**src/rtl/stack_arb2.sv**
```systemverilog
// Two-port round-robin arbiter wrapped around a shared 8-entry LIFO stack.
// Grants are combinational; pop data, error pulses and occupancy are registered.
module stack_arb2 #(
  parameter int DW    = 8,
  parameter int DEPTH = 8
) (
  input  logic          clk,
  input  logic          rst,
  input  logic          req0,
  input  logic          op0,
  input  logic [DW-1:0] wdata0,
  input  logic          req1,
  input  logic          op1,
  input  logic [DW-1:0] wdata1,
  output logic          gnt0,
  output logic          gnt1,
  output logic          rvalid0,
  output logic          rvalid1,
  output logic          err0,
  output logic          err1,
  output logic [DW-1:0] rdata,
  output logic [3:0]    count,
  output logic          empty,
  output logic          full
);

  localparam logic [3:0] FULL_CNT = 4'(DEPTH);

  logic [DW-1:0] mem_q [DEPTH];

  logic [3:0]    count_q,   count_d;
  logic          last_q,    last_d;
  logic [DW-1:0] rdata_q,   rdata_d;
  logic          rvalid0_q, rvalid0_d;
  logic          rvalid1_q, rvalid1_d;
  logic          err0_q,    err0_d;
  logic          err1_q,    err1_d;
  logic          empty_q,   empty_d;
  logic          full_q,    full_d;

  logic          gnt0_s, gnt1_s;
  logic          op_s;
  logic [DW-1:0] wdata_s;
  logic [2:0]    push_idx_s, pop_idx_s;
  logic          is_full_s, is_empty_s;
  logic          mem_we_s;

  // Round-robin arbitration: under contention the requester that did not go last wins.
  always_comb begin
    gnt0_s = 1'b0;
    gnt1_s = 1'b0;
    case ({req0, req1})
      2'b10: gnt0_s = 1'b1;
      2'b01: gnt1_s = 1'b1;
      2'b11: begin
        if (last_q) begin
          gnt0_s = 1'b1;
        end else begin
          gnt1_s = 1'b1;
        end
      end
      default: begin
        gnt0_s = 1'b0;
        gnt1_s = 1'b0;
      end
    endcase
  end

  // Operand mux and stack pointer decode for the granted requester.
  always_comb begin
    if (gnt1_s) begin
      op_s    = op1;
      wdata_s = wdata1;
    end else begin
      op_s    = op0;
      wdata_s = wdata0;
    end
    // count never exceeds 8; at 8 the low bits are 0 and 0-1 wraps to index 7.
    push_idx_s = count_q[2:0];
    pop_idx_s  = count_q[2:0] - 3'd1;
    is_full_s  = (count_q == FULL_CNT);
    is_empty_s = (count_q == 4'd0);
  end

  // Next-state: execute the granted push/pop or flag it as rejected.
  always_comb begin
    count_d   = count_q;
    last_d    = last_q;
    rdata_d   = rdata_q;
    rvalid0_d = 1'b0;
    rvalid1_d = 1'b0;
    err0_d    = 1'b0;
    err1_d    = 1'b0;
    mem_we_s  = 1'b0;
    if (gnt0_s || gnt1_s) begin
      last_d = gnt1_s;
      if (op_s) begin
        if (is_full_s) begin
          err0_d = gnt0_s;
          err1_d = gnt1_s;
        end else begin
          mem_we_s = 1'b1;
          count_d  = count_q + 4'd1;
        end
      end else begin
        if (is_empty_s) begin
          err0_d = gnt0_s;
          err1_d = gnt1_s;
        end else begin
          rdata_d   = mem_q[pop_idx_s];
          count_d   = count_q - 4'd1;
          rvalid0_d = gnt0_s;
          rvalid1_d = gnt1_s;
        end
      end
    end else begin
      last_d = last_q;
    end
    empty_d = (count_d == 4'd0);
    full_d  = (count_d == FULL_CNT);
  end

  // Control and status registers; requester 0 wins the first contention after reset.
  always_ff @(posedge clk or negedge rst) begin
    if (!rst) begin
      count_q   <= 4'd0;
      last_q    <= 1'b1;
      rdata_q   <= '0;
      rvalid0_q <= 1'b0;
      rvalid1_q <= 1'b0;
      err0_q    <= 1'b0;
      err1_q    <= 1'b0;
      empty_q   <= 1'b1;
      full_q    <= 1'b0;
    end else begin
      count_q   <= count_d;
      last_q    <= last_d;
      rdata_q   <= rdata_d;
      rvalid0_q <= rvalid0_d;
      rvalid1_q <= rvalid1_d;
      err0_q    <= err0_d;
      err1_q    <= err1_d;
      empty_q   <= empty_d;
      full_q    <= full_d;
    end
  end

  // Stack storage; never read before written, so it carries no reset.
  always_ff @(posedge clk) begin
    if (mem_we_s) begin
      mem_q[push_idx_s] <= wdata_s;
    end
  end

  assign gnt0    = gnt0_s;
  assign gnt1    = gnt1_s;
  assign rvalid0 = rvalid0_q;
  assign rvalid1 = rvalid1_q;
  assign err0    = err0_q;
  assign err1    = err1_q;
  assign rdata   = rdata_q;
  assign count   = count_q;
  assign empty   = empty_q;
  assign full    = full_q;

endmodule

```
**config.mk**
```make
export PLATFORM = ihp-sg13g2
export DESIGN_NAME = stack_arb2
export DESIGN_NICKNAME = d
export VERILOG_FILES = /design/src/rtl/stack_arb2.sv
export SDC_FILE = /design/constraint.sdc
export NUM_CORES = 1
export LEC_CHECK = 0
export BUFFER_PORTS_ARGS = -buffer_cell sg13g2_buf_2
export CORE_UTILIZATION = 63
export CTS_CLUSTER_SIZE = 5
export DETAILED_ROUTE_END_ITERATION = 10
export PLACE_DENSITY = 0.88
export RECOVER_POWER = 100
export SYNTH_ARGS = -nofsm -noshare
export SYNTH_HDL_FRONTEND = slang
export SYNTH_SLANG_ARGS = --single-unit
export TNS_END_PERCENT = 5
```
**constraint.sdc**
```tcl
create_clock -name clk -period 2.6 [get_ports clk]
set_clock_uncertainty 0.05 [all_clocks]
set_input_delay 0.13 -clock clk [delete_from_list [all_inputs] [get_ports clk]]
set_output_delay 0.13 -clock clk [all_outputs]
set_load 0.05 [all_outputs]
```
==> flow_metrics.tcl, run 1 <==
set metrics [dict create \
    cts_post_setup_buffers_inserted 0 \
    grt_overall_usage_pct 9.67 \
    postRouteWirelength_um 13800 \
    tritoncts_num_sinks 83 \
    initial_core_util_pct 66.4 \
    worst-slew-pin-transition_ns 0.565 \
    dieWidth_um 142 \
    layout.cells.most_common "dfrbpq_1" \
    num_io_pins 42 \
    layout.cells.most_common_list "83 x dfrbpq_1, 64 x tiehi, 53 x a21oi_1, 53 x buf_1, 46 x nand2_1" \
    synth.ff_latch_count 83 \
    r2r_slack_ns 0.83 \
    yosys_warns 1 \
    cts-buffers-inserted 17 \
    drive_gt1_share_pct 7.66 \
    num_rows 27 \
    post-route-drc-count 0 \
    count_of_inserted_tapcells 0 \
    final_util_pct 78.1 \
    cp-startpoint "req0" \
    dr.first_iter.drc_count 278 \
    place_congestion 0.502 \
    clock_tree.root_cell "buf_4" \
    drv_fanout 1 \
    first_pass_grt_wire_length_um 21300 \
    max-cap-violations 0 \
    post-place-ws_ns 0.952 \
    quantity_of_gates_resized_following_cts 0 \
    hp-class "input port to register" \
    area_growth_syn_to_layout_pct 17.6 \
    finalCriticalPeriod_ns 1.83 \
    final_net_count 546 \
    hold_depth 3 \
    r2r.worst_path.cells 8 \
    diodes 0 \
    setup_viol 0 \
    hold_path_end "last_q$_DFFE_PN1P_" \
    buffer_ports.inserted 41 \
    path_max_fanout 8 \
    dpl.hpwl_um 10500 \
    portion_of_the_clock_cycle_consumed_by_the_worst_path_in_the_final_layout_pct 70.5 \
    grt_start_max_net_pins 17 \
    max_clock_freq_mhz 546 \
    metal3_length_um 6080 \
    fp.dieH_um 142 \
    drt_first_pass_iters 4 \
    synth_cell_types 35 \
    antenna_found_initial 0 \
    grt_overflow 0 \
    route.metal4.wl_um 664 \
    placed_cell_area_sq_um 8070 \
    timing.setup.critical_path_class "input port to register" \
    clock_path_buffers 2 \
    worst_ep_required_ns 2.75 \
    p_leak_nw 208 \
    syn-instance-count 384 \
    postSynthAreaPerCell_sq_um 18.8 \
    pwr_density_cell_nw_per_um2 587 \
    hp-start "req1" \
    worstSkewPairLatency_ns 0.33 \
    timing.critical_path.to_type "register" \
    routed_via_density 6.14 \
    core_area_sq_um 10900 \
    outcome "complete, but fails checks" \
    syn-cell-area_sq_um 7220 \
    critPathArrivalTime_ns 1.98 \
    clk_pin_slew_ns 0.04 \
    cts_tree "built" \
    vias_in_the_first_global_route 3181 \
    max-slew-margin-rel_pct 77.5 \
    regToRegStartpoint "last_q$_DFFE_PN1P_" \
    dieArea_sq_um 20200 \
    setup_repair_after_global_routing_missed_its_margin "false" \
    worst_r2r_end "mem_q[6][6]$_DFFE_PP_" \
    vias 3285 \
    timing_max_transition_violations_final 0 \
    synth_sequential_area_ratio_pct 56.3 \
    stdcell_area_sq_um 8490 \
    cts.htree.levels 4 \
    layout_setup_ws_ns 0.768 \
    max-vdd-ir-drop_uv 7850 \
    drt.antenna.violating_nets 0 \
    detail_route.wl_per_cell_um 25.8 \
    violations_in_the_final_reports "max-fanout violations" \
    report.final.hold_viol_count 0 \
    fin_tns_setup_ns 0 \
    crit_path_start_kind "input port" \
    metal2_length_um 7010 \
]
-- per-stage QoR --
step | cells | total power [mW] | hold slack [ns]
6_report | 535 | 4.98 | 0.0311
5_1_grt | 535 | 5.22 | 0.0373
4_1_cts | 535 | 5.03 | 0.0194
3_5_place_dp | 499 | 4.19 | 0.230
3_3_place_gp | 499 | 4.11 | 0.220
2_1_floorplan | 447 | 3.79 | 0.139
-- timing repair --
item | 4_1_cts | 5_1_grt
hold buffers | 6 | 0
hold endpoints to repair | 8 | 0
endpoints found under the setup margin | 0 | 0
-- worst max path at each step --
stage                                  to  cells after the start
floorplan           mem_q[2][5]$_DFFE_PP_                      7
global placement    mem_q[5][6]$_DFFE_PP_                      8
detailed placement  mem_q[5][6]$_DFFE_PP_                      8
CTS                 mem_q[5][1]$_DFFE_PP_                      8
global route        mem_q[4][3]$_DFFE_PP_                     10
finish              mem_q[6][6]$_DFFE_PP_                     10
-- synthesized netlist by cell type --
cell | number | area [sq um]
dfrbpq_1 | 83 | 4070
a21oi_1 | 48 | 435
nand2_1 | 44 | 319
nor2_1 | 40 | 290
o21ai_1 | 35 | 318
mux2_1 | 15 | 272
and2_1 | 14 | 127
buf_2 | 13 | 118
inv_1 | 10 | 54.4
a21o_1 | 8 | 102
a21oi_2 | 8 | 116
a22oi_1 | 8 | 86.8
mux4_1 | 8 | 305
nor2_2 | 5 | 54.4
nor2b_1 | 5 | 45.4
nor3_1 | 5 | 45.4
xnor2_1 | 4 | 58.1
buf_1 | 3 | 21.8
buf_4 | 3 | 43.5
nor3_2 | 3 | 49.0
a221oi_1 | 2 | 29.0
and3_1 | 2 | 25.4
nand2_2 | 2 | 21.8
nand2b_1 | 2 | 18.1
nand3b_1 | 2 | 25.4
nor4_2 | 2 | 43.5
or3_1 | 2 | 25.4
buf_8 | 1 | 23.6
inv_2 | 1 | 7.26
mux2_2 | 1 | 20.0
nand2b_2 | 1 | 14.5
nand3_1 | 1 | 9.07
nor2b_2 | 1 | 12.7
or2_1 | 1 | 9.07
tiehi | 1 | 7.26
-- worst max-delay path, cell delays in order --
cell and delay [ns]:
dlygate4sd3_1 0.35, buf_1 0.12, nand2b_1 0.19, a22oi_1 0.31
nor2_1 0.19, nand2_1 0.11, buf_1 0.22, buf_1 0.21
nand2_1 0.10, o21ai_1 0.06
-- layout make-up --
| type | count | area (sq um) |
|---|---|---|
| Sequential cell | 83 | 4070 |
| Tie cell | 64 | 464 |
| Fill cell | 425 | 2380 |
| Multi-Input combinational cell | 269 | 2780 |
| Timing Repair Buffer | 78 | 655 |
| Inverter | 11 | 59.9 |
| Clock inverter | 13 | 70.8 |
| Clock buffer | 17 | 392 |
-- flip-flops by register name, indices dropped and copies added (netlist names) --
register  cells
rdata         8
rvalid0       1
err0          1
empty         1
last_q        1
mem_q        64
count         4
rvalid1       1
err1          1
full          1
-- layer usage --
metal / vias to the layer above / track usage [%] / part of all wire, %
Metal4: 4 / 0.346 / 4.8
Metal2: 1520 / 24.4 / 51
Metal5: - / 0 / 0.22
Metal1: 1640 / - / -
Metal3: 121 / 15.0 / 44
-- cell families after synthesis --
| family | Yosys count | share of synthesized area (%) |
|---|---|---|
| simple gates | 132 | 15.7 |
| compound gates | 109 | 15.1 |
| flops | 83 | 56.3 |
| buf+inv | 31 | 3.72 |
| mux | 24 | 8.27 |
| xor+xnor | 4 | 0.804 |
| other cells | 1 | 0.101 |
-- power breakdown --
part / total (mW) / internal (mW) / switching (mW)
clock network: 0.820 / 0.479 / 0.341
logic: 1.44 / 0.611 / 0.826
registers: 2.73 / 2.49 / 0.233
total: 4.98 / 3.58 / 1.40
Note: power is estimated with default switching activity, not from simulation.
==> run 2, diff against run 1 <==
CORE_UTILIZATION = 58   (was 63)
PLACE_DENSITY = 0.82   (was 0.88)
clock period = 1.79 ns   (was 2.6 ns; I/O delays follow)
==> run 2 against run 1 <==
  * The run still ends with max-fanout violations unresolved
  * Final cell count up 0.37%
  * Sequential share of layout area is 0.39 points lower
  * Non-clock buffer count up 2
  * Largest cell class unchanged
  * Highest routed layer is now Metal4
==> flow_metrics.tcl, run 2 (synthesis results as in run 1) <==
set metrics [dict create \
    worst-slew-pin-transition_ns 0.516 \
    r2r.worst_path.cells 6 \
    largest_register_ff_count 64 \
    clk_pin_slew_ns 0.03 \
    grt_overall_usage_pct 8.62 \
    path_max_fanout 8 \
    pwr_density_cell_nw_per_um2 844 \
    r2r_slack_ns 0.23 \
    setup_viol 0 \
    timing.setup.critical_path_class "register to register" \
    outcome "complete, but fails checks" \
    max_flop_register "mem_q" \
    stdcell_area_sq_um 8560 \
    postRouteWirelength_um 12900 \
    p_leak_nw 271 \
    tritoncts_num_sinks 83 \
    routed_via_density 5.80 \
    layout.cells.most_common_list "83 x dfrbpq_1, 64 x tiehi, 53 x buf_1, 51 x a21oi_1, 44 x nand2_1" \
    final_net_count 548 \
    timing_max_transition_violations_final 0 \
    quantity_of_gates_resized_following_cts 0 \
    max_clock_freq_mhz 642 \
    worst_r2r_end "rdata[5]$_DFFE_PN0P_" \
    dieWidth_um 147 \
    dr.first_iter.drc_count 152 \
    cts.htree.levels 4 \
    critical_path.cell_chain "buf_2 > nor2_1 > xnor2_1 > buf_1 > a21o_1 > mux2_1" \
    core_area_sq_um 12200 \
    clock_tree.root_cell "buf_4" \
    buffer_ports.inserted 41 \
    antenna_found_initial 0 \
    placed_cell_area_sq_um 8080 \
    grt_start_max_net_pins 17 \
    worst_ep_required_ns 1.96 \
    drt.antenna.violating_nets 0 \
    crit_path_start_kind "register" \
    finalCriticalPeriod_ns 1.56 \
    fin_tns_setup_ns 0 \
    vias 3113 \
    critPathArrivalTime_ns 1.73 \
    grt_overflow 0 \
    worstSkewPairLatency_ns 0.34 \
    vias_in_the_first_global_route 3127 \
    setup_repair_after_global_routing_missed_its_margin "false" \
    regToRegStartpoint "count[1]$_DFF_PN0_" \
    area_growth_syn_to_layout_pct 18.6 \
    first_pass_grt_wire_length_um 20700 \
    drv_fanout 1 \
    max-vdd-ir-drop_uv 10100 \
    crit_slowest_cell "xnor2_1" \
    critPathMaxStageDelay_ns 0.35 \
    violations_in_the_final_reports "max-fanout violations" \
    clock_path_buffers 2 \
    critical-path-top-delay-family "buffers and inverters" \
    hold_depth 3 \
    num_rows 29 \
    layout.cells.most_common "dfrbpq_1" \
    hp-start "wdata1[4]" \
    cts-buffers-inserted 17 \
    num_io_pins 42 \
    count_of_inserted_tapcells 0 \
    detail_route.wl_per_cell_um 24.0 \
    drt_first_pass_iters 6 \
    drive_gt1_share_pct 9.31 \
    hold_path_end "mem_q[2][4]$_DFFE_PP_" \
    post-route-drc-count 0 \
    timing.critical_path.to_type "register" \
    hp-class "input port to register" \
    report.final.hold_viol_count 0 \
    dieArea_sq_um 21500 \
    dpl.hpwl_um 10000 \
    max-slew-margin-rel_pct 79.4 \
    max-cap-violations 0 \
    crit_buf_inv 2 \
    diodes 0 \
    fp.dieH_um 147 \
    cts_tree "built" \
    portion_of_the_clock_cycle_consumed_by_the_worst_path_in_the_final_layout_pct 87.1 \
    place_congestion 0.440 \
    initial_core_util_pct 59.4 \
]
[run 2: changes by cell type in the layout (fill, tap and decap cells not counted), moves of 2 or more]
cell / before / now
nor2_1: 45 / 43
a21oi_1: 53 / 51
a21oi_2: 3 / 5
nor2_2: 0 / 2
nand2_2: 0 / 2
nand2_1: 46 / 44
[run 2: power breakdown]
group          switching, mW  internal, mW
Sequential             0.308          3.62
Combinational           1.21         0.897
Clock                  0.490         0.696
[run 2: worst max path at each step]
stage / end / cells after the start / slack, ns / startpoint
finish: rdata[5]$_DFFE_PN0P_ / 6 / 0.23 / count[1]$_DFF_PN0_
global route: rdata[1]$_DFFE_PN0P_ / 6 / 0.12 / count[1]$_DFF_PN0_
CTS: rdata[4]$_DFFE_PN0P_ / 6 / 0.34 / count[1]$_DFF_PN0_
detailed placement: rdata[4]$_DFFE_PN0P_ / 6 / 0.36 / count[1]$_DFF_PN0_
global placement: rdata[7]$_DFFE_PN0P_ / 6 / 0.39 / count[1]$_DFF_PN0_
floorplan: mem_q[2][5]$_DFFE_PP_ / 7 / 0.47 / count[1]$_DFF_PN0_
[run 2: through the flow]
| step | utilization [%] | hold slack, ns | cells | power (mW) | setup slack (ns) |
|---|---|---|---|---|---|
| after floorplan | - | 0.0982 | 447 | 5.51 | 0.470 |
| after global placement | 66.4 | 0.198 | 500 | 5.99 | 0.391 |
| after detailed placement | 66.4 | 0.200 | 500 | 6.09 | 0.359 |
| after CTS | 71.2 | 0.00655 | 537 | 7.30 | 0.345 |
| after global routing | 70.4 | 0.0209 | 537 | 7.61 | 0.122 |
| final | 70.4 | 0.0240 | 537 | 7.23 | 0.232 |
[run 2: metal layers]
layer | wire, um | GRT usage [%] | vias to the layer above | part of all wire, %
Metal5 | 0 | 0 | - | 0
Metal2 | 7110 | 22.5 | 1408 | 55
Metal1 | - | - | 1637 | -
Metal3 | 5330 | 13.0 | 68 | 41
Metal4 | 447 | 0.172 | 0 | 3.5
[run 2: area by class of cell]
type,instances,area (sq um)
clock buffers,17,392
clock inverters,13,70.8
fillers,584,3590
inverters,11,59.9
multi-input cells,269,2830
flip-flops and latches,83,4070
tie cells,64,464
repair buffers,80,680
[run 2: what timing repair did]
item | CTS | global route
setup endpoints to repair | 0 | 0
hold endpoints to repair | 11 | 0
setup buffers | 0 | 0
hold buffers | 7 | 0
[run 2: worst reg2reg max path: cells and delay by family (launching register included)]
kind | cells | stage delay [ns]
buffers and inverters | 2 | 0.35
xor gates and xnor gates | 1 | 0.35
DFF | 1 | 0.26
and+or+nand+nor | 1 | 0.20
AOI/OAI and AO/OA | 1 | 0.14
muxes | 1 | 0.09
==> run 3, diff against run 2 <==
RECOVER_POWER = 50   (was 100)
==> run 3 against run 2 <==
  * The flow still finishes with violations (max-fanout violations)
  * Flip-flop and latch count did not move
  * Maximum frequency increased by 2.8%
  * Total power is 0.11% higher
  * Die area unchanged
  * Hold slack improved by 0.0012 ns
  * Utilization up 0.15 points
  * Sequential share of layout area is 0.10 points lower
  * Cell area grew 0.21%
  * Clock power hardly changed
==> flow_metrics.tcl, run 3 (synthesis results as in run 1) <==
set metrics [dict create \
    vias 3129 \
    drv_fanout 1 \
    grt_use_metal4_pct 0.172 \
    num_rows 29 \
    timing.critical_path.to_type "register" \
    area_growth_syn_to_layout_pct 18.8 \
    timing_max_transition_violations_final 0 \
    drt_first_pass_iters 4 \
    dr.first_iter.drc_count 161 \
    critPathArrivalTime_ns 1.66 \
    cts_post_setup_buffers_inserted 0 \
    max-vdd-ir-drop_uv 10000 \
    p_total_mw 7.24 \
    max_flop_register "mem_q" \
    grt_overflow 0 \
    worstSkewPairLatency_ns 0.34 \
    critical_path.cell_chain "dlygate4sd3_1 > buf_1 > nand2b_1 > a22oi_1 > nor2_1 > nand2_2 > buf_1 > nand2_1 > o21ai_1" \
    regArea_sq_um 4070 \
    largest_register_ff_count 64 \
    place_congestion 0.440 \
    fp.dieH_um 147 \
    switchingPower_mw 2.02 \
    outcome "complete, but fails checks" \
    p_leak_nw 271 \
    r2r_slack_ns 0.28 \
    multi_input_area_sq_um 2840 \
    initial_core_util_pct 59.4 \
    grt_overall_usage_pct 8.62 \
    timing.setup.critical_path_class "input port to register" \
    dieArea_sq_um 21500 \
    max_clock_freq_mhz 660 \
    buffer_ports.inserted 41 \
    tritoncts_num_sinks 83 \
    dieWidth_um 147 \
    setup_viol 0 \
    setup_repair_after_global_routing_missed_its_margin "false" \
    power.share.sequential_pct 54.4 \
    worst-slew-pin-transition_ns 0.512 \
    max-slew-margin-rel_pct 79.6 \
    detail_route.wl_per_cell_um 24.0 \
    first_pass_grt_wire_length_um 20700 \
    grt_start_max_net_pins 17 \
    power_report.internal_total_mw 5.22 \
    clock_path_buffers 2 \
    cts_tree "built" \
    antenna_found_initial 0 \
    critPathMaxStageDelay_ns 0.34 \
    drt.antenna.violating_nets 0 \
    ctsHoldBuffers 7 \
    pwr_density_cell_nw_per_um2 843 \
    globalRoute.busiestLayer "Metal2" \
    core_area_sq_um 12200 \
    switching_share_of_power_pct 27.9 \
    routed_via_density 5.83 \
    quantity_of_gates_resized_following_cts 0 \
    count_of_inserted_tapcells 0 \
    placed_cell_area_sq_um 8080 \
    finalCriticalPeriod_ns 1.52 \
    cts-buffers-inserted 17 \
    hp-class "input port to register" \
    clock_power_share_pct 16.4 \
    post-place-ws_ns 0.359 \
    clk_pin_slew_ns 0.04 \
    crit_slowest_cell "dlygate4sd3_1" \
    cts.htree.levels 4 \
    metal3_usage_in_global_routing_pct 13.0 \
    power_frac_comb_pct 29.3 \
    path_max_fanout 8 \
    layout.cells.most_common_list "83 x dfrbpq_1, 64 x tiehi, 53 x buf_1, 51 x a21oi_1, 44 x nand2_1" \
    report.final.hold_viol_count 0 \
    post-route-drc-count 0 \
    max-cap-violations 0 \
    diodes 0 \
    fin_tns_setup_ns 0 \
    stdcell_area_sq_um 8580 \
    final_net_count 548 \
    drive_gt1_share_pct 10.1 \
    final_util_pct 70.6 \
    final.fill_count 580 \
    dpl.hpwl_um 10000 \
    layout_setup_ws_ns 0.274 \
    cp_common_cell "buf_1" \
    vias_in_the_first_global_route 3127 \
    crit_path_start_kind "input port" \
    violations_in_the_final_reports "max-fanout violations" \
    worst_ep_required_ns 1.94 \
    portion_of_the_clock_cycle_consumed_by_the_worst_path_in_the_final_layout_pct 84.7 \
    clock_tree.root_cell "buf_4" \
    global_route.usage.metal2_pct 22.5 \
    num_io_pins 42 \
    layout.cells.most_common "dfrbpq_1" \
    postRouteWirelength_um 12900 \
]
==> run 3: cell type report <==
| type | count | area share, % |
|---|---|---|
| flip-flops and latches | 83 | 47.4 |
| multi-input cells | 269 | 33.2 |
| repair buffers | 80 | 7.93 |
| tie cells | 64 | 5.41 |
| clock buffers | 17 | 4.57 |
| clock inverters | 13 | 0.825 |
| inverters | 11 | 0.698 |
==> run 3: critical path: cells and delay by family <==
family	cells	cell delay (ns)
buffers and inverters	3	0.64
and+or+nand+nor	4	0.58
AOI/OAI and AO/OA	2	0.35
==> run 3: stage by stage <==
stage | hold slack, ns | instances
2_1_floorplan | 0.0982 | 447
3_3_place_gp | 0.198 | 500
3_5_place_dp | 0.200 | 500
4_1_cts | 0.00655 | 537
5_1_grt | 0.0209 | 537
6_report | 0.0251 | 537
==> run 3: worst paths after layout <==
check / start / endpoint / depth (start not counted)
max in group asynchronous: rst / err1$_DFF_PN0_ / 3
worst min-delay path: wdata1[4] / mem_q[2][4]$_DFFE_PP_ / 3
min in group asynchronous: rst / count[3]$_DFF_PN0_ / 2
worst max-delay path: req0 / mem_q[4][5]$_DFFE_PP_ / 9
worst max register to register: last_q$_DFFE_PN1P_ / mem_q[4][5]$_DFFE_PP_ / 7
worst min register to register: mem_q[4][4]$_DFFE_PP_ / mem_q[4][4]$_DFFE_PP_ / 2
==> run 3: routing by layer <==
metal	part of all wire (%)	wire, um
Metal4	3.6	468
Metal3	41	5340
Metal2	55	7110
Metal5	0	0
==> run 3: power groups by stage <==
stage / logic (mW) / clock network (mW) / registers (mW)
4_1_cts: 2.16 / 1.21 / 3.93
5_1_grt: 2.34 / 1.29 / 3.99
3_3_place_gp: 2.06 / 0 / 3.93
2_1_floorplan: 1.47 / 0 / 4.04
3_5_place_dp: 2.13 / 0 / 3.96
6_report: 2.12 / 1.19 / 3.93
